## src/rtl/dpcm_pkg.sv

```systemverilog
// ---------------------------------------------------------------------------
// dpcm_pkg
// Purpose : Shared constants and types for the DPCM decoder slice.
// Contents: DATA_W_DEFAULT  - default reconstructed sample width in bits
//           sample_t        - unsigned reconstructed sample (default width)
//           diff_t          - signed difference, one bit wider than a sample
//           state_t         - output stage state {EMPTY, FULL}
// ---------------------------------------------------------------------------
package dpcm_pkg;

    localparam int DATA_W_DEFAULT = 8;

    typedef logic        [DATA_W_DEFAULT-1:0] sample_t;
    typedef logic signed [DATA_W_DEFAULT:0]   diff_t;

    typedef enum logic {
        EMPTY = 1'b0,
        FULL  = 1'b1
    } state_t;

endpackage

```

## src/rtl/dpcm_decoder_if.sv

```systemverilog
// ---------------------------------------------------------------------------
// dpcm_decoder_if
// Purpose : Groups the input (difference) and output (sample) handshakes of
//           the DPCM decoder into one bundle.
// Signals : Valid/Ready/DataIn             - difference stream into decoder
//           OutValid/OutReady/DataOut      - reconstructed sample stream out
//           FrameStart                     - first sample of a frame, with
//                                            OutValid
// Modports: slave  - decoder side
//           master - environment side (drives differences, consumes samples)
// ---------------------------------------------------------------------------
interface dpcm_decoder_if
    import dpcm_pkg::*;
#(
    parameter int DATA_W = DATA_W_DEFAULT
);

    logic              Valid;
    logic              Ready;
    logic [DATA_W:0]   DataIn;
    logic              OutValid;
    logic              OutReady;
    logic [DATA_W-1:0] DataOut;
    logic              FrameStart;

    modport slave (
        input  Valid,
        input  DataIn,
        input  OutReady,
        output Ready,
        output OutValid,
        output DataOut,
        output FrameStart
    );

    modport master (
        output Valid,
        output DataIn,
        output OutReady,
        input  Ready,
        input  OutValid,
        input  DataOut,
        input  FrameStart
    );

endinterface

```

## src/rtl/dpcm_recon.sv

```systemverilog
// ---------------------------------------------------------------------------
// dpcm_recon
// Purpose : Combinational add-and-limit: predictor + difference, reduced to
//           a DATA_W-bit unsigned sample.
// Ports   : pred   - predictor (unsigned, DATA_W bits)
//           diff   - two's-complement difference (DATA_W+1 bits)
//           result - reconstructed sample (DATA_W bits)
// Config  : DPCM_DEC_SAT_EN defined   -> clamp to [0, 2**DATA_W-1]
//           DPCM_DEC_SAT_EN undefined -> wrap modulo 2**DATA_W
// ---------------------------------------------------------------------------
module dpcm_recon
    import dpcm_pkg::*;
#(
    parameter int DATA_W = DATA_W_DEFAULT
) (
    input  logic        [DATA_W-1:0] pred,
    input  logic signed [DATA_W:0]   diff,
    output logic        [DATA_W-1:0] result
);

    // Sum spans -2**DATA_W .. 2*(2**DATA_W)-2, so DATA_W+2 signed bits is exact.
    logic signed [DATA_W+1:0] sum;

    always_comb begin
        sum = $signed({2'b00, pred}) + (DATA_W+2)'(diff);
`ifdef DPCM_DEC_SAT_EN
        // Top bit set means negative; next bit set means above full scale.
        if (sum[DATA_W+1]) begin
            result = '0;
        end else if (sum[DATA_W]) begin
            result = '1;
        end else begin
            result = DATA_W'(sum);
        end
`else
        result = DATA_W'(sum);
`endif
    end

endmodule

```

## src/rtl/dpcm_decoder.sv

```systemverilog
// ---------------------------------------------------------------------------
// dpcm_decoder
// Purpose : DPCM decoder with a one-entry output register. Each accepted
//           difference is added to the predictor (the previous reconstructed
//           sample of the frame, or 0 on the first sample of a frame) and the
//           result appears on DataOut one cycle later.
// Ports   : clk  - clock, rising edge
//           rst  - synchronous active-high reset
//           bus  - dpcm_decoder_if.slave (Valid/Ready/DataIn in,
//                  OutValid/OutReady/DataOut/FrameStart out)
// Params  : DATA_W    - sample width
//           FRAME_LEN - samples per frame (2..65535)
// Config  : DPCM_DEC_SAT_EN selects clamping instead of wrapping in
//           dpcm_recon.
// ---------------------------------------------------------------------------
module dpcm_decoder
    import dpcm_pkg::*;
#(
    parameter int DATA_W    = DATA_W_DEFAULT,
    parameter int FRAME_LEN = 64
) (
    input  logic          clk,
    input  logic          rst,
    dpcm_decoder_if.slave bus
);

    localparam int CNT_W = $clog2(FRAME_LEN);

    state_t            state_q, state_d;
    logic [DATA_W-1:0] pred_q, pred_d;
    logic [DATA_W-1:0] data_q, data_d;
    logic              frame_start_q, frame_start_d;
    logic [CNT_W-1:0]  count_q, count_d;

    logic              ready;
    logic              out_valid;
    logic              in_xfer;
    logic              out_xfer;
    logic [DATA_W-1:0] pred_used;
    logic [DATA_W-1:0] recon_result;

    // Output register can take a new sample when empty, or when the held
    // sample leaves in the same cycle.
    always_comb begin
        out_valid = (state_q == FULL);
        ready     = (state_q == EMPTY) || bus.OutReady;
    end

    assign in_xfer  = bus.Valid && ready;
    assign out_xfer = out_valid && bus.OutReady;

    assign bus.Ready      = ready;
    assign bus.OutValid   = out_valid;
    assign bus.DataOut    = data_q;
    assign bus.FrameStart = frame_start_q;

    always_comb begin
        state_d = state_q;
        case (state_q)
            EMPTY:   if (in_xfer) state_d = FULL;
            FULL:    if (out_xfer && !in_xfer) state_d = EMPTY;
            default: state_d = EMPTY;
        endcase
    end

    // A frame restarts with a zero predictor at counter value 0.
    always_comb begin
        pred_used = (count_q == '0) ? '0 : pred_q;
    end

    dpcm_recon #(
        .DATA_W (DATA_W)
    ) u_recon (
        .pred   (pred_used),
        .diff   (bus.DataIn),
        .result (recon_result)
    );

    // Predictor, counter and output only move on an input transfer, which
    // also keeps them frozen while the output is stalled.
    always_comb begin
        pred_d        = pred_q;
        data_d        = data_q;
        frame_start_d = frame_start_q;
        count_d       = count_q;
        if (in_xfer) begin
            pred_d        = recon_result;
            data_d        = recon_result;
            frame_start_d = (count_q == '0);
            if (count_q == CNT_W'(FRAME_LEN - 1)) begin
                count_d = '0;
            end else begin
                count_d = count_q + CNT_W'(1);
            end
        end
    end

    always_ff @(posedge clk) begin
        if (rst) begin
            state_q <= EMPTY;
        end else begin
            state_q <= state_d;
        end
    end

    always_ff @(posedge clk) begin
        if (rst) begin
            pred_q        <= '0;
            data_q        <= '0;
            frame_start_q <= 1'b0;
            count_q       <= '0;
        end else begin
            pred_q        <= pred_d;
            data_q        <= data_d;
            frame_start_q <= frame_start_d;
            count_q       <= count_d;
        end
    end

endmodule

```

## src/flat_wrapper.sv

```systemverilog
// flat-port wrapper written by rule: the top's interface ports become plain ports
module dpcm_decoder_flat import dpcm_pkg::*;
#(
    parameter int DATA_W    = DATA_W_DEFAULT,
    parameter int FRAME_LEN = 64
)
  (clk, rst, bus_Valid, bus_DataIn, bus_OutReady, bus_Ready, bus_OutValid, bus_DataOut, bus_FrameStart);
  dpcm_decoder_if #(.DATA_W(DATA_W)) bus_i ();
  input  logic clk;
  input  logic rst;
  input wire logic [$bits(bus_i.Valid)-1:0] bus_Valid;
  input wire logic [$bits(bus_i.DataIn)-1:0] bus_DataIn;
  input wire logic [$bits(bus_i.OutReady)-1:0] bus_OutReady;
  output wire logic [$bits(bus_i.Ready)-1:0] bus_Ready;
  output wire logic [$bits(bus_i.OutValid)-1:0] bus_OutValid;
  output wire logic [$bits(bus_i.DataOut)-1:0] bus_DataOut;
  output wire logic [$bits(bus_i.FrameStart)-1:0] bus_FrameStart;
  assign bus_i.Valid = bus_Valid;
  assign bus_i.DataIn = bus_DataIn;
  assign bus_i.OutReady = bus_OutReady;
  assign bus_Ready = bus_i.Ready;
  assign bus_OutValid = bus_i.OutValid;
  assign bus_DataOut = bus_i.DataOut;
  assign bus_FrameStart = bus_i.FrameStart;
  dpcm_decoder #(.DATA_W(DATA_W), .FRAME_LEN(FRAME_LEN)) u_core (.clk(clk), .rst(rst), .bus(bus_i));
endmodule
```

## config.mk

```make
export PLATFORM = asap7
export DESIGN_NAME = dpcm_decoder_flat
export DESIGN_NICKNAME = d
export VERILOG_FILES = /design/src/rtl/dpcm_pkg.sv /design/src/rtl/dpcm_decoder_if.sv /design/src/rtl/dpcm_recon.sv /design/src/rtl/dpcm_decoder.sv /design/src/flat_wrapper.sv
export SDC_FILE = /design/constraint.sdc
export NUM_CORES = 1
export LEC_CHECK = 0
export ABC_AREA = 1
export BUFFER_PORTS_ARGS = -buffer_cell BUFx4_ASAP7_75t_R
export CAP_MARGIN = 10
export CORE_MARGIN = 3
export CORE_UTILIZATION = 55
export CORNER = BC
export CTS_CLUSTER_SIZE = 12
export DETAILED_ROUTE_END_ITERATION = 8
export GPL_TIMING_DRIVEN = 0
export PLACE_DENSITY = 0.91
export SKIP_CTS_REPAIR_TIMING = 1
export SLEW_MARGIN = 40
export SYNTH_ARGS = -nofsm -noshare
export SYNTH_HDL_FRONTEND = slang
export SYNTH_SLANG_ARGS = --single-unit
export TNS_END_PERCENT = 20
```

## constraint.sdc

```tcl
# times in ps, capacitances in fF
create_clock -name clk -period 240 [get_ports clk]
set_input_delay 12 -clock clk [delete_from_list [all_inputs] [get_ports clk]]
set_output_delay 12 -clock clk [all_outputs]
set_load 2 [all_outputs]
```

## asap7_excerpts/config.mk

```make
# From asap7/config.mk (excerpt)
# The design's config.mk overrides what is set with ?=.
export DONT_USE_CELLS          = *x1p*_ASAP7* *xp*_ASAP7*
export DONT_USE_CELLS          += SDF* ICG*
export IO_PLACER_H             ?= M4
export IO_PLACER_V             ?= M5
export PLACE_DENSITY ?= 0.60
export MIN_ROUTING_LAYER       ?= M2
export MIN_CLK_ROUTING_LAYER   ?= M4
export MAX_ROUTING_LAYER       ?= M7
```

## asap7_excerpts/tech.lef

```lef
# From asap7/lef/asap7_tech_1x_201209.lef (excerpt)
LAYER M1
  TYPE ROUTING ;
  DIRECTION VERTICAL ;
  PITCH 0.036 ;
  WIDTH 0.018 ;
END M1
LAYER M2
  TYPE ROUTING ;
  DIRECTION HORIZONTAL ;
  WIDTH 0.018 ;
  PITCH 0.045 0.036 ;
END M2
LAYER M3
  TYPE ROUTING ;
  DIRECTION VERTICAL ;
  PITCH 0.036 ;
  WIDTH 0.018 ;
END M3
LAYER M4
  TYPE ROUTING ;
  DIRECTION HORIZONTAL ;
  PITCH 0.048 ;
  WIDTH 0.024 ;
END M4
LAYER M5
  TYPE ROUTING ;
  DIRECTION VERTICAL ;
  PITCH 0.048 ;
  WIDTH 0.024 ;
END M5
LAYER M6
  TYPE ROUTING ;
  DIRECTION HORIZONTAL ;
  PITCH 0.064 ;
  WIDTH 0.032 ;
END M6
LAYER M7
  TYPE ROUTING ;
  DIRECTION VERTICAL ;
  PITCH 0.064 ;
  WIDTH 0.032 ;
  TYPE ROUTING ;
  DIRECTION VERTICAL ;
END M7
# From asap7/lef/asap7sc7p5t_28_R_1x_220121a.lef (excerpt)
SITE asap7sc7p5t
  CLASS CORE ;
  SIZE 0.054 BY 0.270 ;
END asap7sc7p5t
```

## asap7_excerpts/setRC.tcl

```tcl
# From asap7/setRC.tcl (excerpt)
# Resistance in kohm and capacitance in fF, per um of wire. Final timing uses extracted values instead.
set_layer_rc -layer M2 -resistance 4.62311E-02 -capacitance 1.84542E-01
set_layer_rc -layer M3 -resistance 3.63251E-02 -capacitance 1.53955E-01
set_layer_rc -layer M4 -resistance 2.03083E-02 -capacitance 1.89434E-01
set_layer_rc -layer M5 -resistance 1.93005E-02 -capacitance 1.71593E-01
set_layer_rc -layer M6 -resistance 1.18619E-02 -capacitance 1.76146E-01
set_layer_rc -layer M7 -resistance 1.25311E-02 -capacitance 1.47030E-01
set_wire_rc -signal -resistance 3.23151E-02 -capacitance 1.73323E-01
set_wire_rc -clock -resistance 5.13971E-02 -capacitance 1.44549E-01
```

## asap7_excerpts/cells.lib

```liberty
/* Parts of the Liberty data used for synthesis and timing (excerpt, values as in the source).
   Cells: for some kinds of gate, the type with the most total area after synthesis of run 1. Some
   cells of the worst setup path after synthesis of run 1 are included. Delay tables are given for
   some arcs of that path. Further tables are examples, with their first few index points only.
   Units and nominal conditions, the same in each file, are given once. Other cells, attributes and
   tables are omitted. */
/* asap7/lib/NLDM/asap7sc7p5t_AO_RVT_FF_nldm_211120.lib.gz */
library (asap7sc7p5t_AO_RVT_FF_nldm_211120) {
  delay_model : table_lookup;
  capacitive_load_unit (1,ff);
  leakage_power_unit : "1pW";
  time_unit : "1ps";
  voltage_unit : "1V";
  nom_temperature : 0;
  nom_voltage : 0.77;
  operating_conditions (PVT_0P77V_0C) {
    process : 1;
    temperature : 0;
    voltage : 0.77;
  }
  power_lut_template (power_template_7x7_x1) {
    variable_1 : input_transition_time;
    variable_2 : total_output_net_capacitance;
  }
  cell (AOI21x1_ASAP7_75t_R) {
    area : 0.11664;
    leakage_power () {
      value : 80.7926;
    }
    pin (Y) {
      direction : output;
      function : "(!A1 * !B) + (!A2 * !B)";
      internal_power () {
        related_pin : "B";
        when : "(!A1 * !A2)";
        rise_power (power_template_7x7_x1) {
          index_1 ("5, 10");
          index_2 ("0.36, 0.72, 1.44");
          values ( \
            "0.3248, 0.329582, 0.334552", \
            "0.319334, 0.321987, 0.326667" \
          );
        }
      }
    }
    pin (A1) {
      direction : input;
      capacitance : 1.23979;
    }
    pin (A2) {
      direction : input;
      capacitance : 1.08977;
    }
    pin (B) {
      direction : input;
      capacitance : 1.24162;
    }
  }
}
/* asap7/lib/NLDM/asap7sc7p5t_INVBUF_RVT_FF_nldm_220122.lib.gz */
library (asap7sc7p5t_INVBUF_RVT_FF_nldm_211120) {
  lu_table_template (delay_template_7x7_x1) {
    variable_1 : input_net_transition;
    variable_2 : total_output_net_capacitance;
  }
  cell (INVx1_ASAP7_75t_R) {
    area : 0.04374;
    leakage_power () {
      value : 32.6162;
    }
    pin (Y) {
      direction : output;
      function : "!A";
      timing () {
        related_pin : "A";
        timing_sense : negative_unate;
        timing_type : combinational;
        cell_rise (delay_template_7x7_x1) {
          index_1 ("5, 10, 20, 40, 80, 160, 320");
          index_2 ("0.72, 1.44, 2.88, 5.76, 11.52, 23.04, 46.08");
          values ( \
            "5.14806, 7.10554, 10.9386, 18.4988, 33.611, 63.8098, 124.057", \
            "6.61307, 8.77241, 12.5882, 20.1878, 35.2695, 65.3812, 125.717", \
            "8.68634, 11.5546, 16.0743, 23.6779, 38.7117, 68.7532, 129.057", \
            "11.5826, 15.3862, 21.4407, 30.6086, 45.8807, 76.0423, 136.01", \
            "15.5679, 20.7902, 28.861, 41.2033, 59.6935, 89.9615, 149.886", \
            "21.3729, 28.3053, 39.0587, 55.8996, 80.5968, 117.616, 178.899", \
            "30.1036, 39.2435, 53.6985, 75.924, 109.691, 159.007, 233.942" \
          );
        }
      }
    }
    pin (A) {
      direction : input;
      capacitance : 0.683716;
    }
  }
}
/* asap7/lib/NLDM/asap7sc7p5t_OA_RVT_FF_nldm_211120.lib.gz */
library (asap7sc7p5t_OA_RVT_FF_nldm_211120) {
  lu_table_template (delay_template_7x7_x1) {
    variable_1 : input_net_transition;
    variable_2 : total_output_net_capacitance;
  }
  cell (OAI21x1_ASAP7_75t_R) {
    area : 0.11664;
    pin (Y) {
      direction : output;
      function : "(!A1 * !A2) + (!B)";
      timing () {
        related_pin : "A2";
        timing_sense : negative_unate;
        timing_type : combinational;
        cell_rise (delay_template_7x7_x1) {
          index_1 ("5, 10, 20, 40, 80, 160, 320");
          index_2 ("0.72, 1.44, 2.88, 5.76, 11.52, 23.04, 46.08");
          values ( \
            "7.62249, 9.5004, 13.1941, 20.5259, 35.1274, 64.3086, 122.646", \
            "8.79694, 10.7015, 14.4116, 21.754, 36.3768, 65.5727, 123.861", \
            "10.6223, 12.7978, 16.8088, 24.1873, 38.8103, 68.0325, 126.366", \
            "13.2696, 15.9262, 20.5735, 28.794, 43.4584, 72.717, 131.206", \
            "17.2274, 20.5181, 26.2519, 36.0986, 52.9224, 82.4706, 140.835", \
            "23.354, 27.4966, 34.5892, 46.7621, 66.4664, 100.974, 160.968", \
            "32.9131, 38.2257, 47.4283, 62.7154, 87.3468, 128.026, 197.173" \
          );
        }
      }
    }
    pin (A1) {
      direction : input;
      capacitance : 1.23921;
    }
    pin (A2) {
      direction : input;
      capacitance : 1.07892;
    }
    pin (B) {
      direction : input;
      capacitance : 1.37889;
    }
  }
}
/* asap7/lib/NLDM/asap7sc7p5t_SIMPLE_RVT_FF_nldm_211120.lib.gz */
library (asap7sc7p5t_SIMPLE_RVT_FF_nldm_250407) {
  lu_table_template (delay_template_7x7) {
    variable_1 : input_net_transition;
    variable_2 : total_output_net_capacitance;
  }
  cell (NAND2x1_ASAP7_75t_R) {
    area : 0.08748;
    cell_leakage_power : 73.0228;
    leakage_power () {
      value : 73.0228;
    }
    pin (Y) {
      direction : output;
      function : "(!A) + (!B)";
    }
    pin (A) {
      direction : input;
      capacitance : 1.07898;
    }
    pin (B) {
      direction : input;
      capacitance : 1.08055;
    }
  }
  cell (NAND2x2_ASAP7_75t_R) {
    area : 0.1458;
    pin (Y) {
      direction : output;
      function : "(!A) + (!B)";
      timing () {
        related_pin : "B";
        timing_sense : negative_unate;
        timing_type : combinational;
        cell_rise (delay_template_7x7) {
          index_1 ("5, 10, 20, 40, 80, 160, 320");
          index_2 ("1.44, 2.88, 5.76, 11.52, 23.04, 46.08, 92.16");
          values ( \
            "6.34255, 8.44249, 12.4331, 20.1678, 35.4578, 65.9191, 126.773", \
            "7.92297, 10.0419, 14.0515, 21.8378, 37.182, 67.673, 128.519", \
            "10.1703, 12.9648, 17.418, 25.23, 40.6147, 71.1516, 132.055", \
            "13.4707, 17.103, 22.9483, 32.1045, 47.5638, 78.1597, 139.102", \
            "18.4065, 23.1983, 30.8732, 42.9056, 61.3501, 92.3147, 153.208", \
            "26.0384, 32.2279, 42.4121, 58.3301, 82.613, 119.963, 181.664", \
            "38.362, 46.5426, 59.8287, 80.7345, 113.105, 162.384, 237.035" \
          );
        }
      }
    }
    pin (A) {
      direction : input;
      capacitance : 2.09909;
    }
    pin (B) {
      direction : input;
      capacitance : 2.22176;
    }
  }
}
/* asap7/lib/NLDM/asap7sc7p5t_SEQ_RVT_FF_nldm_220123.lib */
library (asap7sc7p5t_SEQ_RVT_FF_nldm_220123) {
  power_lut_template (passive_power_template_7x1) {
    variable_1 : input_transition_time;
  }
  cell (DFFHQNx1_ASAP7_75t_R) {
    area : 0.2916;
    leakage_power () {
      value : 150.698;
    }
    pin (QN) {
      direction : output;
      function : "IQN";
    }
    pin (CLK) {
      direction : input;
      capacitance : 0.52201;
      internal_power () {
        when : "(!D * !QN)";
        fall_power (passive_power_template_7x1) {
          index_1 ("5, 10, 20");
          values ( \
            "0.729938, 0.724046, 0.718802" \
          );
        }
      }
    }
    pin (D) {
      direction : input;
      capacitance : 0.62135;
    }
    ff (IQN,IQNN) {
      clocked_on : "CLK";
      next_state : "!D";
    }
  }
}
```

# ---- Use of the excerpt's cells after synthesis of run 1
# lib_cell n total_area_um2
set synth_cells_by_type {}
lappend synth_cells_by_type {DFFHQNx1 16 4.666}
lappend synth_cells_by_type {AOI21x1 19 2.216}
lappend synth_cells_by_type {NAND2x1 14 1.225}
lappend synth_cells_by_type {INVx1 25 1.094}
lappend synth_cells_by_type {OAI21x1 6 0.700}
lappend synth_cells_by_type {NAND2x2 4 0.583}
lappend synth_cells_by_type {{other types (18)} 61 6.576}
lappend synth_cells_by_type {{all cells} 145 17.059}

# ---- Slew, load and delay along the worst setup path after synthesis of run 1
# Ideal clock, no wire load.
dict set report synth_path_start {
  path_type {reg2reg}
  launch_clk_at_ps 0.0
}
# lib_cell pins edge_in_out input_transition_ps load_fF cell_delay_ps
set synth_path_arcs {}
lappend synth_path_arcs {DFFHQNx1 {CLK to QN} {rise to fall} 0.0 4.27 44.3}
lappend synth_path_arcs {NAND2x2 {A to Y} {fall to rise} 31.2 2.04 15.7}
lappend synth_path_arcs {NOR2x2 {A to Y} {rise to fall} 16.9 7.50 18.0}
lappend synth_path_arcs {NAND2x2 {B to Y} {fall to rise} 24.3 8.49 22.4}
lappend synth_path_arcs {NAND2x1 {B to Y} {rise to fall} 32.7 2.41 14.6}
lappend synth_path_arcs {INVx1 {A to Y} {fall to rise} 19.3 1.65 12.0}
lappend synth_path_arcs {FAx1 {CI to CON} {rise to fall} 14.8 0.68 13.7}
lappend synth_path_arcs {INVx1 {A to Y} {fall to rise} 18.6 2.16 13.4}
lappend synth_path_arcs {NAND2x1 {A to Y} {rise to fall} 17.3 1.08 8.3}
lappend synth_path_arcs {OAI21x1 {A2 to Y} {fall to rise} 9.2 2.01 12.0}
lappend synth_path_arcs {XOR2x2 {A to Y} {rise to rise} 18.1 0.61 25.5}
lappend synth_path_arcs {OA21x2 {A1 to Y} {rise to rise} 6.7 0.62 14.8}
dict set report synth_path_end {
  arrival_time_ps 214.7
  t_required_ps 224.9
  setup_slack_ps 10.3
}

==> results of run 1 <==
-- report_power, final --
part	switching, mW	total (mW)	internal, mW
combinational	0.0537	0.107	0.0535
clock	0.0345	0.0615	0.0270
sequential	0.00551	0.114	0.109
-- state kept, by name (all words and copies together), names as in the netlist --
signal,flops
u_core.count_q,6
u_core.bus.FrameStart,1
u_core.bus.OutValid,1
u_core.pred_q,8
-- worst paths after layout --
path	endpoint	slack, ps	start	depth (start not counted)
worst max-delay path	u_core.pred_q[4]	11	u_core.count_q[0]	11
worst min-delay path	u_core.bus.OutValid	8	bus_Valid	4
worst max register to register	u_core.pred_q[4]	11	u_core.count_q[0]	11
worst min register to register	u_core.pred_q[1]	38	u_core.pred_q[1]	1
-- metal layers --
metal	GRT usage [%]	share of wire, %
M7	0	0
M6	0	0
M5	1.19	4.5
M4	2.85	16
M3	5.77	44
M2	5.57	35
-- area by class of cell --
type	count	area share (%)
Tap cell	38	5.24
Inverter	27	5.72
Timing Repair Buffer	27	12.5
Multi-Input combinational cell	98	51.1
Sequential cell	16	22.1
Buffer	4	1.79
Clock buffer	4	1.59
-- layout by cell type, fill, tap and decap left out, types with 5 or more instances in the layout --
cell / instances
INVx1: 25
BUFx4: 21
AOI21x1: 19
DFFHQNx1: 15
NAND2x1: 14
AO21x1: 10
OA21x2: 10
AND2x2: 8
BUFx2: 7
OAI21x1: 6
XOR2x2: 6
BUFx3: 5
NOR2x1: 5
-- through the flow --
step / instances / worst slack (ps)
2_1_floorplan: 145 / 10.3
3_3_place_gp: 204 / -1.18
3_5_place_dp: 204 / -5.08
4_1_cts: 208 / -3.39
5_1_grt: 214 / 0.808
6_report: 214 / 10.5
-- cell families after synthesis --
group	count (synthesis)	synth area share, %
fa+ha+maj	1	1.20
simple gates	42	24.4
flops	16	27.4
xor+xnor	9	8.55
compound gates	46	29.2
buf+inv	31	9.32
-- worst max-delay path: stages (launching register included) --
cell	delay [ps]
DFFHQNx2	52
NAND2x2	15
NOR2x2	18
NAND2x2	19
NAND2x1	13
INVx1	12
FAx1	14
INVx1	14
NAND2x1	9
OAI21x1	13
XOR2x2	26
OA21x2	15
==> reports/qor.txt, run 1 <==
Outcome: completed
Clk pin slew, worst setup/hold paths: 22 ps
Final period util: 95.6%
Antenna Nets Post-Route: 0
Total track usage: 3.11%
CTS root buffer: BUFx2
CTS tree: built
Layout filler cell count: 143
Final clock skew: 2.28 ps
Synth Warn #: 1
Synth area leader: DFFHQNx1
M2 Wirelength: 116 um
Detailed-route DRC error count: 0
Hold Fails Final Rpt: 0
DR vias/cell: 5.76
I/O Buffers: 21
Data required, critical path: 267 ps
RSZ-0062 raised after global routing: false
CP arrival: 256 ps
First-pass GRT wire length: 542 um
Multi-input combinational cell area: 10.8 um^2
Final setup viols: 0
H-tree depth: 1
Gp weighted congestion: 0.492
Avg Inst Size Synth: 0.118 um^2
Setup_tns: 0 ps
Hpwl dp: 280 um
Share of layout cells above drive strength 1: 42.0%
Gr ovfl total: 0
Full die area: 134 um^2
Design area: 21.2 um^2
Clock latency on the worst-skew pair: 33 ps
Initial Utilization: 60.4%
Worst slew margin: 84.1%
Yosys reg bits: 16
Post-synthesis async set-or-reset flop share: 0%
Top cells by count, synth: 25 x INVx1, 19 x AOI21x1, 16 x DFFHQNx1
Fmax: 4.36 GHz
Clock sinks: 16
Die Ht: 11.6 um
Worst setup EP type: flop
I/O pins: 24
Vias: 1,232
Setup crit start kind: flop
Clock Path Buffers: 2
LEAKAGE: 13.7 nW
Diodes inserted: 0
WL M3: 147 um
Min Hold Slack: 7.70 ps
Worst IR Drop VDD: 6110 uV
Area after DPL: 20.3 um^2
Area Growth Syn to Fin: 24.0%
Core Util, Final: 74.9%
Sequential share of the synthesized area: 27.4%
Syn Inst Count: 145
Crit Path Class: flop to flop
WL M4: 53 um
Synth cell types: 24
Mapped Nets: 159
Initial detailed-routing violation count: 45
Tmin final: 229 ps
Crit Path Max Fanout: 6
Area fraction of the dominant cell type after synthesis: 27.4%
Core Region: 28.3 um^2
Largest net degree at the start of global routing: 11
Synthesized area: 17.1 um^2
CTS buffer count: 3
Cell Rows: 19
Vias in the first global route: 1,223
Drt first pass iters: 2
Area contributors post-synth: DFFHQNx1 27%, AOI21x1 13%, NAND2x1 7.2%, INVx1 6.4%, OA21x2 6.0%
Register area: 4.68 um^2
Count leader, synth: INVx1
Wire per inst: 1.55 um
PnR Total Power: 0.283 mW
Power density over the cells: 13,400 nW/um^2
Max-slew violations: 0
Main synth FF type: DFFHQNx1
Hold Path Class: input pin to flop
Worst-Margin Slew: 50.8 ps
Layout Nets: 191
Die X-Extent: 11.6 um
Max-cap viol count: 0
Routed WL: 332 um
Note: power is estimated with default switching activity, not from simulation.
==> inputs of run 2 (changes only) <==
--- a/config.mk
+++ b/config.mk
@@ -9,12 +9,12 @@
 export BUFFER_PORTS_ARGS = -buffer_cell BUFx4_ASAP7_75t_R
 export CAP_MARGIN = 10
 export CORE_MARGIN = 3
-export CORE_UTILIZATION = 55
+export CORE_UTILIZATION = 50
 export CORNER = BC
 export CTS_CLUSTER_SIZE = 12
 export DETAILED_ROUTE_END_ITERATION = 8
 export GPL_TIMING_DRIVEN = 0
-export PLACE_DENSITY = 0.91
+export PLACE_DENSITY = 0.88
 export SKIP_CTS_REPAIR_TIMING = 1
 export SLEW_MARGIN = 40
 export SYNTH_ARGS = -nofsm -noshare
==> constraint.sdc (replaced) <==
# times in ps, capacitances in fF
create_clock -name clk -period 210 [get_ports clk]
set_input_delay 10.5 -clock clk [delete_from_list [all_inputs] [get_ports clk]]
set_output_delay 10.5 -clock clk [all_outputs]
set_load 2 [all_outputs]
==> run 2 against run 1 <==
  * The flow now finishes with violations (negative setup slack)
  * Clock-buffer cell count unchanged
  * Clock power increased by 13%
  * Worst hold slack got worse by 1.2 ps
  * First-iteration DRC count is 58% lower
  * Critical path type unchanged
  * Clock skew grew 0.084 ps
  * Cell count increased by 4.2%
  * Utilization down 4.3 points
==> reports/qor.txt, run 2 (synthesis results as in run 1) <==
Wire per inst: 1.61 um (was 1.55 um)
Core Util, Final: 70.6% (was 74.9%)
Crit Path Max Fanout: 5 (was 6)
Area after DPL: 20.4 um^2 (was 20.3 um^2)
Layout filler cell count: 166 (was 143)
Slack of the critical path: -10.4 ps (was 10.5 ps)
Vias: 1,242 (was 1,232)
Die Ht: 11.8 um (was 11.6 um)
Hold path start: bus_Valid (unchanged)
Vias in the first global route: 1,225 (was 1,223)
Cells after DPL: 206 (was 204)
Min Hold Slack: 6.48 ps (was 7.70 ps)
Grt M4 use: 2.48% (was 2.85%)
Hold Path Class: input pin to flop (unchanged)
Worst slew margin: 84.2% (was 84.1%)
First-pass GRT wire length: 556 um (was 542 um)
Clk pin slew, worst setup/hold paths: 22 ps (about the same)
Antenna Nets Post-Route: 0 (unchanged)
DP Worst Slack: -34.9 ps (was -5.08 ps)
Data required, critical path: 237 ps (was 267 ps)
Busiest grt layer: M2 (was M3)
Share of layout cells above drive strength 1: 45.4% (was 42.0%)
Largest reg by FF count: u_core.pred_q (unchanged)
Critical Path, Cell by Cell: NAND2x2 -> NOR2x2 -> NAND2x2 -> AND3x4 -> FAx1 -> INVx1 -> NAND2x1 -> OAI21x1 -> XOR2x2 -> OA21x2 (was NAND2x2 -> NOR2x2 -> NAND2x2 -> NAND2x1 -> INVx1 -> FAx1 -> INVx1 -> NAND2x1 -> OAI21x1 -> XOR2x2 -> OA21x2)
Final period util: 105% (was 95.6%)
R2r worst-path depth: 10 (was 11)
Slowest CP cell: DFFHQNx2 (unchanged)
Diodes inserted: 0 (unchanged)
Final clock skew: 2.36 ps (was 2.28 ps)
Final setup viols: 4 (was 0)
Area Growth Syn to Fin: 29.1% (was 24.0%)
Routed WL: 358 um (was 332 um)
Layout Nets: 198 (was 191)
Gp weighted congestion: 0.471 (was 0.492)
Post-Layout Cell Count: 223 (was 214)
Hpwl dp: 291 um (was 280 um)
CTS buffer count: 3 (unchanged)
Worst-Margin Slew: 50.7 ps (was 50.8 ps)
Max-slew violations: 0 (unchanged)
Initial detailed-routing violation count: 19 (was 45)
M3 usage in global routing: 5.59% (was 5.77%)
Fmax: 4.54 GHz (was 4.36 GHz)
CTS tree: built (unchanged)
Crit Path Class: flop to flop (unchanged)
Max-cap viol count: 0 (unchanged)
Most common cell after layout, fill and taps aside: INVx1 (unchanged)
H-tree depth: 1 (unchanged)
Design area: 22.0 um^2 (was 21.2 um^2)
Hold Fails Final Rpt: 0 (unchanged)
LEAKAGE: 14.8 nW (was 13.7 nW)
Sw Share: 33.0% (was 33.1%)
Failing checks: negative setup slack
Critical Path End: u_core.pred_q[4] (unchanged)
Largest register FFs: 8 (unchanged)
RSZ-0062 raised after global routing: true (was false)
Largest net degree at the start of global routing: 11 (unchanged)
Cell Int Power: 0.221 mW (was 0.189 mW)
CP arrival: 248 ps (was 256 ps)
Outcome: finished, violations left (was completed)
Clock Path Buffers: 2 (unchanged)
DR vias/cell: 5.57 (was 5.76)
Clock sinks: 16 (unchanged)
Psw: 0.109 mW (was 0.0938 mW)
CTS root buffer: BUFx2 (unchanged)
Slowest stage delay, CP: 52 ps (about the same)
Cell Rows: 20 (was 19)
Initial Utilization: 54.7% (was 60.4%)
Top flop regs: u_core.pred_q (8), u_core.count_q (6) (unchanged)
I/O Buffers: 21 (unchanged)
Clock share of power: 21.0% (was 21.7%)
I/O pins: 24 (unchanged)
Most frequent cells in the layout: 24 x INVx1, 21 x BUFx4, 19 x AOI21x1, 15 x DFFHQNx1, 13 x NAND2x1 (was 25 x INVx1, 21 x BUFx4, 19 x AOI21x1, 15 x DFFHQNx1, 14 x NAND2x1)
Detailed-route DRC error count: 0 (unchanged)
Sequential share of power: 39.7% (was 40.4%)
Total track usage: 3.08% (was 3.11%)
Setup crit start kind: flop (unchanged)
Power density over the cells: 15,000 nW/um^2 (was 13,400 nW/um^2)
R2r endpoint: u_core.pred_q[4] (unchanged)
Full die area: 140 um^2 (was 134 um^2)
Worst setup EP type: flop (unchanged)
Die X-Extent: 11.8 um (was 11.6 um)
R2r startpoint: u_core.count_q[0] (unchanged)
Gr ovfl total: 0 (unchanged)
Tmin final: 220 ps (was 229 ps)
Drt first pass iters: 2 (unchanged)
Core Region: 31.2 um^2 (was 28.3 um^2)
Combinational share of power: 39.4% (was 37.9%)
Setup crit start: u_core.count_q[0] (unchanged)
Crit path top cell by count: NAND2x2
M2 GRT Util: 6.18% (was 5.57%)
R2R setup slack: -10 ps (was 11 ps)
Clock latency on the worst-skew pair: 33 ps (about the same)
Worst IR Drop VDD: 7280 uV (was 6110 uV)
==> run 2: layer usage <==
metal	vias to the layer above	wire length, um
M7	-	0
M6	0	0
M5	0	10
M4	9	53
M3	61	164
M2	643	130
M1	529	-
==> run 2: power groups by stage <==
| stage | Combinational (mW) | Clock [mW] | Sequential, mW |
|---|---|---|---|
| after floorplan | 0.0878 | 0 | 0.134 |
| after global placement | 0.114 | 0 | 0.135 |
| after detailed placement | 0.116 | 0 | 0.135 |
| after CTS | 0.117 | 0.0698 | 0.131 |
| after global routing | 0.136 | 0.0729 | 0.131 |
| final | 0.130 | 0.0693 | 0.131 |
==> run 2: how the worst min path moves through the flow <==
stage | end | slack [ps] | depth (start not counted)
after floorplan | u_core.bus.OutValid | 12 | 2
after CTS | u_core.bus.OutValid | -9 | 2
after global placement | u_core.bus.OutValid | 28 | 2
after global routing | u_core.bus.OutValid | 7 | 4
after detailed placement | u_core.bus.OutValid | 28 | 2
final | u_core.bus.OutValid | 6 | 4
==> run 2: cell type report <==
type | instances | area, um^2 | share of cell area [%]
Multi-Input combinational cell | 98 | 10.9 | 49.6
Sequential cell | 16 | 4.68 | 21.3
Timing Repair Buffer | 34 | 3.31 | 15.0
Inverter | 27 | 1.22 | 5.56
Tap cell | 40 | 1.17 | 5.30
Buffer | 4 | 0.379 | 1.72
Clock buffer | 4 | 0.335 | 1.52
==> run 2: metrics by stage <==
step	TNS [ps]	power, mW
floorplan	-34.1	0.222
CTS	-91.3	0.317
global placement	-82.3	0.249
global route	-65.9	0.340
finish	-35.3	0.330
detailed placement	-102	0.251
==> run 2: critical path: cells and delay by family, from the launching register on <==
kind / cells / cell delay, ps
AO/OA/AOI/OAI: 2 / 29
buffers and inverters: 1 / 13
XOR/XNOR: 1 / 26
AND/OR/NAND/NOR: 5 / 79
flip-flops: 1 / 52
adder cells (fa/ha/maj): 1 / 13
==> inputs of run 3 (changes only) <==
--- a/config.mk
+++ b/config.mk
@@ -9,7 +9,7 @@
 export BUFFER_PORTS_ARGS = -buffer_cell BUFx4_ASAP7_75t_R
 export CAP_MARGIN = 10
 export CORE_MARGIN = 3
-export CORE_UTILIZATION = 50
+export CORE_UTILIZATION = 51
 export CORNER = BC
 export CTS_CLUSTER_SIZE = 12
 export DETAILED_ROUTE_END_ITERATION = 8
@@ -19,5 +19,7 @@
 export SLEW_MARGIN = 40
 export SYNTH_ARGS = -nofsm -noshare
 export SYNTH_HDL_FRONTEND = slang
+export SYNTH_HIERARCHICAL = 1
+export SYNTH_MINIMUM_KEEP_SIZE = 0
 export SYNTH_SLANG_ARGS = --single-unit
 export TNS_END_PERCENT = 20
==> run 3 against run 2 <==
  * The run still ends with negative setup slack unresolved
  * Sequential cell count stayed put
  * Sequential power about the same
  * Largest power group is now combinational cells
  * Highest routed layer unchanged
  * Largest cell class unchanged
  * Non-clock buffer count fell by 3
==> reports/qor.txt, run 3 <==
Power density over the cells: 14,200 nW/um^2 (was 15,000 nW/um^2)
Hpwl dp: 310 um (was 291 um)
Setup_tns: -183 ps (was -35.3 ps)
Gr ovfl total: 0 (unchanged)
Area fraction of the dominant cell type after synthesis: 25.0% (was 27.4%)
Clock latency on the worst-skew pair: 32 ps (was 33 ps)
Largest reg by FF count: u_core/pred_q (was u_core.pred_q)
Main synth FF type: DFFHQNx1 (unchanged)
Clk pin slew, worst setup/hold paths: 22 ps (about the same)
Setup crit start kind: flop (unchanged)
Antenna Nets Post-Route: 0 (unchanged)
Final period util: 119% (was 105%)
Crit Path Class: flop to flop (unchanged)
Initial Utilization: 55.0% (was 54.7%)
Detailed-route DRC error count: 0 (unchanged)
Synth cell types: 26 (was 24)
Post-Layout Cell Count: 237 (was 223)
Slowest CP cell: DFFHQNx1 (was DFFHQNx2)
Diodes inserted: 0 (unchanged)
Drt first pass iters: 2 (unchanged)
R2R setup slack: -40 ps (was -10 ps)
Slowest stage delay, CP: 45 ps (was 52 ps)
Synth Warn #: 34 (was 1)
Hold Fails Final Rpt: 0 (unchanged)
Total track usage: 3.03% (was 3.08%)
Vias: 1,323 (was 1,242)
Failing checks: negative setup slack (unchanged)
Most common cell after layout, fill and taps aside: INVx1 (unchanged)
Final setup viols: 7 (was 4)
RSZ-0062 raised after global routing: true (unchanged)
Tmin final: 250 ps (was 220 ps)
First-pass GRT wire length: 595 um (was 556 um)
Layout filler cell count: 181 (was 166)
Max-slew violations: 0 (unchanged)
Wire per inst: 1.55 um (was 1.61 um)
Core Region: 34.0 um^2 (was 31.2 um^2)
Share of layout cells above drive strength 1: 47.2% (was 45.4%)
Sequential share of the synthesized area: 25.0% (was 27.4%)
CTS buffer count: 3 (unchanged)
WL M4: 31 um (was 53 um)
I/O Buffers: 22 (was 21)
LEAKAGE: 16.1 nW (was 14.8 nW)
Top flop regs: u_core/pred_q (8), u_core/count_q (6) (was u_core.pred_q (8), u_core.count_q (6))
Top cells by count, synth: 27 x INVx1, 17 x NAND2x1, 16 x DFFHQNx1, 16 x OA21x2, 12 x NOR2x1 (was 25 x INVx1, 19 x AOI21x1, 16 x DFFHQNx1)
Gp weighted congestion: 0.472 (was 0.471)
Worst slew margin: 84.0% (was 84.2%)
DR vias/cell: 5.58 (was 5.57)
Synthesized area: 18.7 um^2 (was 17.1 um^2)
Max-cap viol count: 0 (unchanged)
Yosys reg bits: 16 (unchanged)
WL M3: 206 um (was 164 um)
CP arrival: 275 ps (was 248 ps)
M2 Wirelength: 118 um (was 130 um)
Most frequent cells in the layout: 26 x INVx1, 22 x BUFx4, 16 x NAND2x1, 16 x OA21x2, 15 x DFFHQNx1 (was 24 x INVx1, 21 x BUFx4, 19 x AOI21x1, 15 x DFFHQNx1, 13 x NAND2x1)
Synth area leader: DFFHQNx1 (unchanged)
Initial detailed-routing violation count: 7 (was 19)
Worst setup EP type: flop (unchanged)
Fmax: 3.99 GHz (was 4.54 GHz)
I/O pins: 24 (unchanged)
Critical Path, Cell by Cell: AND4x1 -> NAND3x2 -> AND2x4 -> NAND2x2 -> INVx2 -> FAx1 -> AOI21x1 -> AO21x1 -> XOR2x2 -> OA21x2 -> OA21x2 (was NAND2x2 -> NOR2x2 -> NAND2x2 -> AND3x4 -> FAx1 -> INVx1 -> NAND2x1 -> OAI21x1 -> XOR2x2 -> OA21x2)
Largest register FFs: 8 (unchanged)
Final clock skew: 2.59 ps (was 2.36 ps)
Hold Path Class: input pin to flop (unchanged)
Data required, critical path: 235 ps (was 237 ps)
Area contributors post-synth: DFFHQNx1 25%, OA21x2 8.7%, NAND2x1 8.0%, AOI21x1 6.9%, INVx1 6.3% (was DFFHQNx1 27%, AOI21x1 13%, NAND2x1 7.2%, INVx1 6.4%, OA21x2 6.0%)
Full die area: 145 um^2 (was 140 um^2)
Crit Path Max Fanout: 6 (was 5)
Die X-Extent: 12.1 um (was 11.8 um)
Largest net degree at the start of global routing: 11 (unchanged)
Worst IR Drop VDD: 3880 uV (was 7280 uV)
Outcome: finished, violations left (unchanged)
Syn Inst Count: 158 (was 145)
Routed WL: 367 um (was 358 um)
Cell Rows: 21 (was 20)
DP Worst Slack: -72.8 ps (was -34.9 ps)
Cells after DPL: 222 (was 206)
Layout Nets: 210 (was 198)
Post-synthesis async set-or-reset flop share: 0% (unchanged)
CTS root buffer: BUFx2 (unchanged)
Vias in the first global route: 1,295 (was 1,225)
Count leader, synth: INVx1 (unchanged)
Die Ht: 12.1 um (was 11.8 um)
Crit path top cell by count: OA21x2 (was NAND2x2)
Clock Path Buffers: 2 (unchanged)
CTS tree: built (unchanged)
Area Growth Syn to Fin: 26.8% (was 29.1%)
Worst-Margin Slew: 51.0 ps (was 50.7 ps)
Slack of the critical path: -40.4 ps (was -10.4 ps)
Mapped Nets: 172 (was 159)
Avg Inst Size Synth: 0.118 um^2 (about the same)
Clock sinks: 16 (unchanged)
H-tree depth: 1 (unchanged)
[run 3: where the power goes]
group | leakage, nW | switching, mW | internal, mW | total (mW)
Sequential | 2.63 | 0.00463 | 0.124 | 0.129
Combinational | 13.2 | 0.0695 | 0.0701 | 0.140
Clock | 0.217 | 0.0372 | 0.0308 | 0.0680
[run 3: logic make-up after synthesis]
logic type	after synthesis	synth area share, %
AOI/OAI and AO/OA	41	24.3
xor gates and xnor gates	12	10.4
adders and majority gates	1	1.09
buffers and inverters	31	7.96
DFF	16	25.0
and+or+nand+nor	57	31.3
[run 3: layer usage]
layer	up-vias	global-route usage [%]	share of wire, %
M1	564	-	-
M2	691	5.67	32
M3	51	6.76	56
M4	17	1.40	8.4
M5	0	0.686	3.0
M6	0	0	0
M7	-	0	0
[run 3: final cells by class]
| cell class | instances | area [um^2] | area share [%] |
|---|---|---|---|
| multi-input cells | 111 | 12.8 | 54.0 |
| flip-flops and latches | 16 | 4.68 | 19.8 |
| repair buffers | 33 | 3.16 | 13.4 |
| inverters | 29 | 1.31 | 5.54 |
| well taps | 42 | 1.22 | 5.17 |
| clock buffers | 4 | 0.335 | 1.42 |
| plain buffers | 2 | 0.190 | 0.800 |
[run 3: path summary, 6_finish.rpt]
kind,from,to,depth (start not counted)
worst max-delay path,u_core/count_q[3],u_core/pred_q[4],11
worst min-delay path,rst,u_core/count_q[2],3
worst max register to register,u_core/count_q[3],u_core/pred_q[4],11
worst min register to register,u_core/bus.FrameStart,u_core/bus.FrameStart,2
[run 3: worst max-delay path, delay by kind of cell, from the launching register on]
kind                     cells  cell delay [ps]
adder cells (fa/ha/maj)      1               22
AO/OA/AOI/OAI                4               69
XOR/XNOR                     1               24
flip-flops                   1               45
buffers and inverters        1                6
AND/OR/NAND/NOR              4               74
[run 3: stage by stage]
step	hold slack [ps]	util [%]	instance area, um^2	power, mW
2_1_floorplan	5.23	-	18.7	0.232
5_1_grt	1.08	69.7	23.7	0.347
6_report	2.35	69.7	23.7	0.337
3_3_place_gp	25.6	65.2	22.2	0.263
3_5_place_dp	25.7	65.2	22.2	0.265
4_1_cts	-11.6	66.2	22.5	0.329
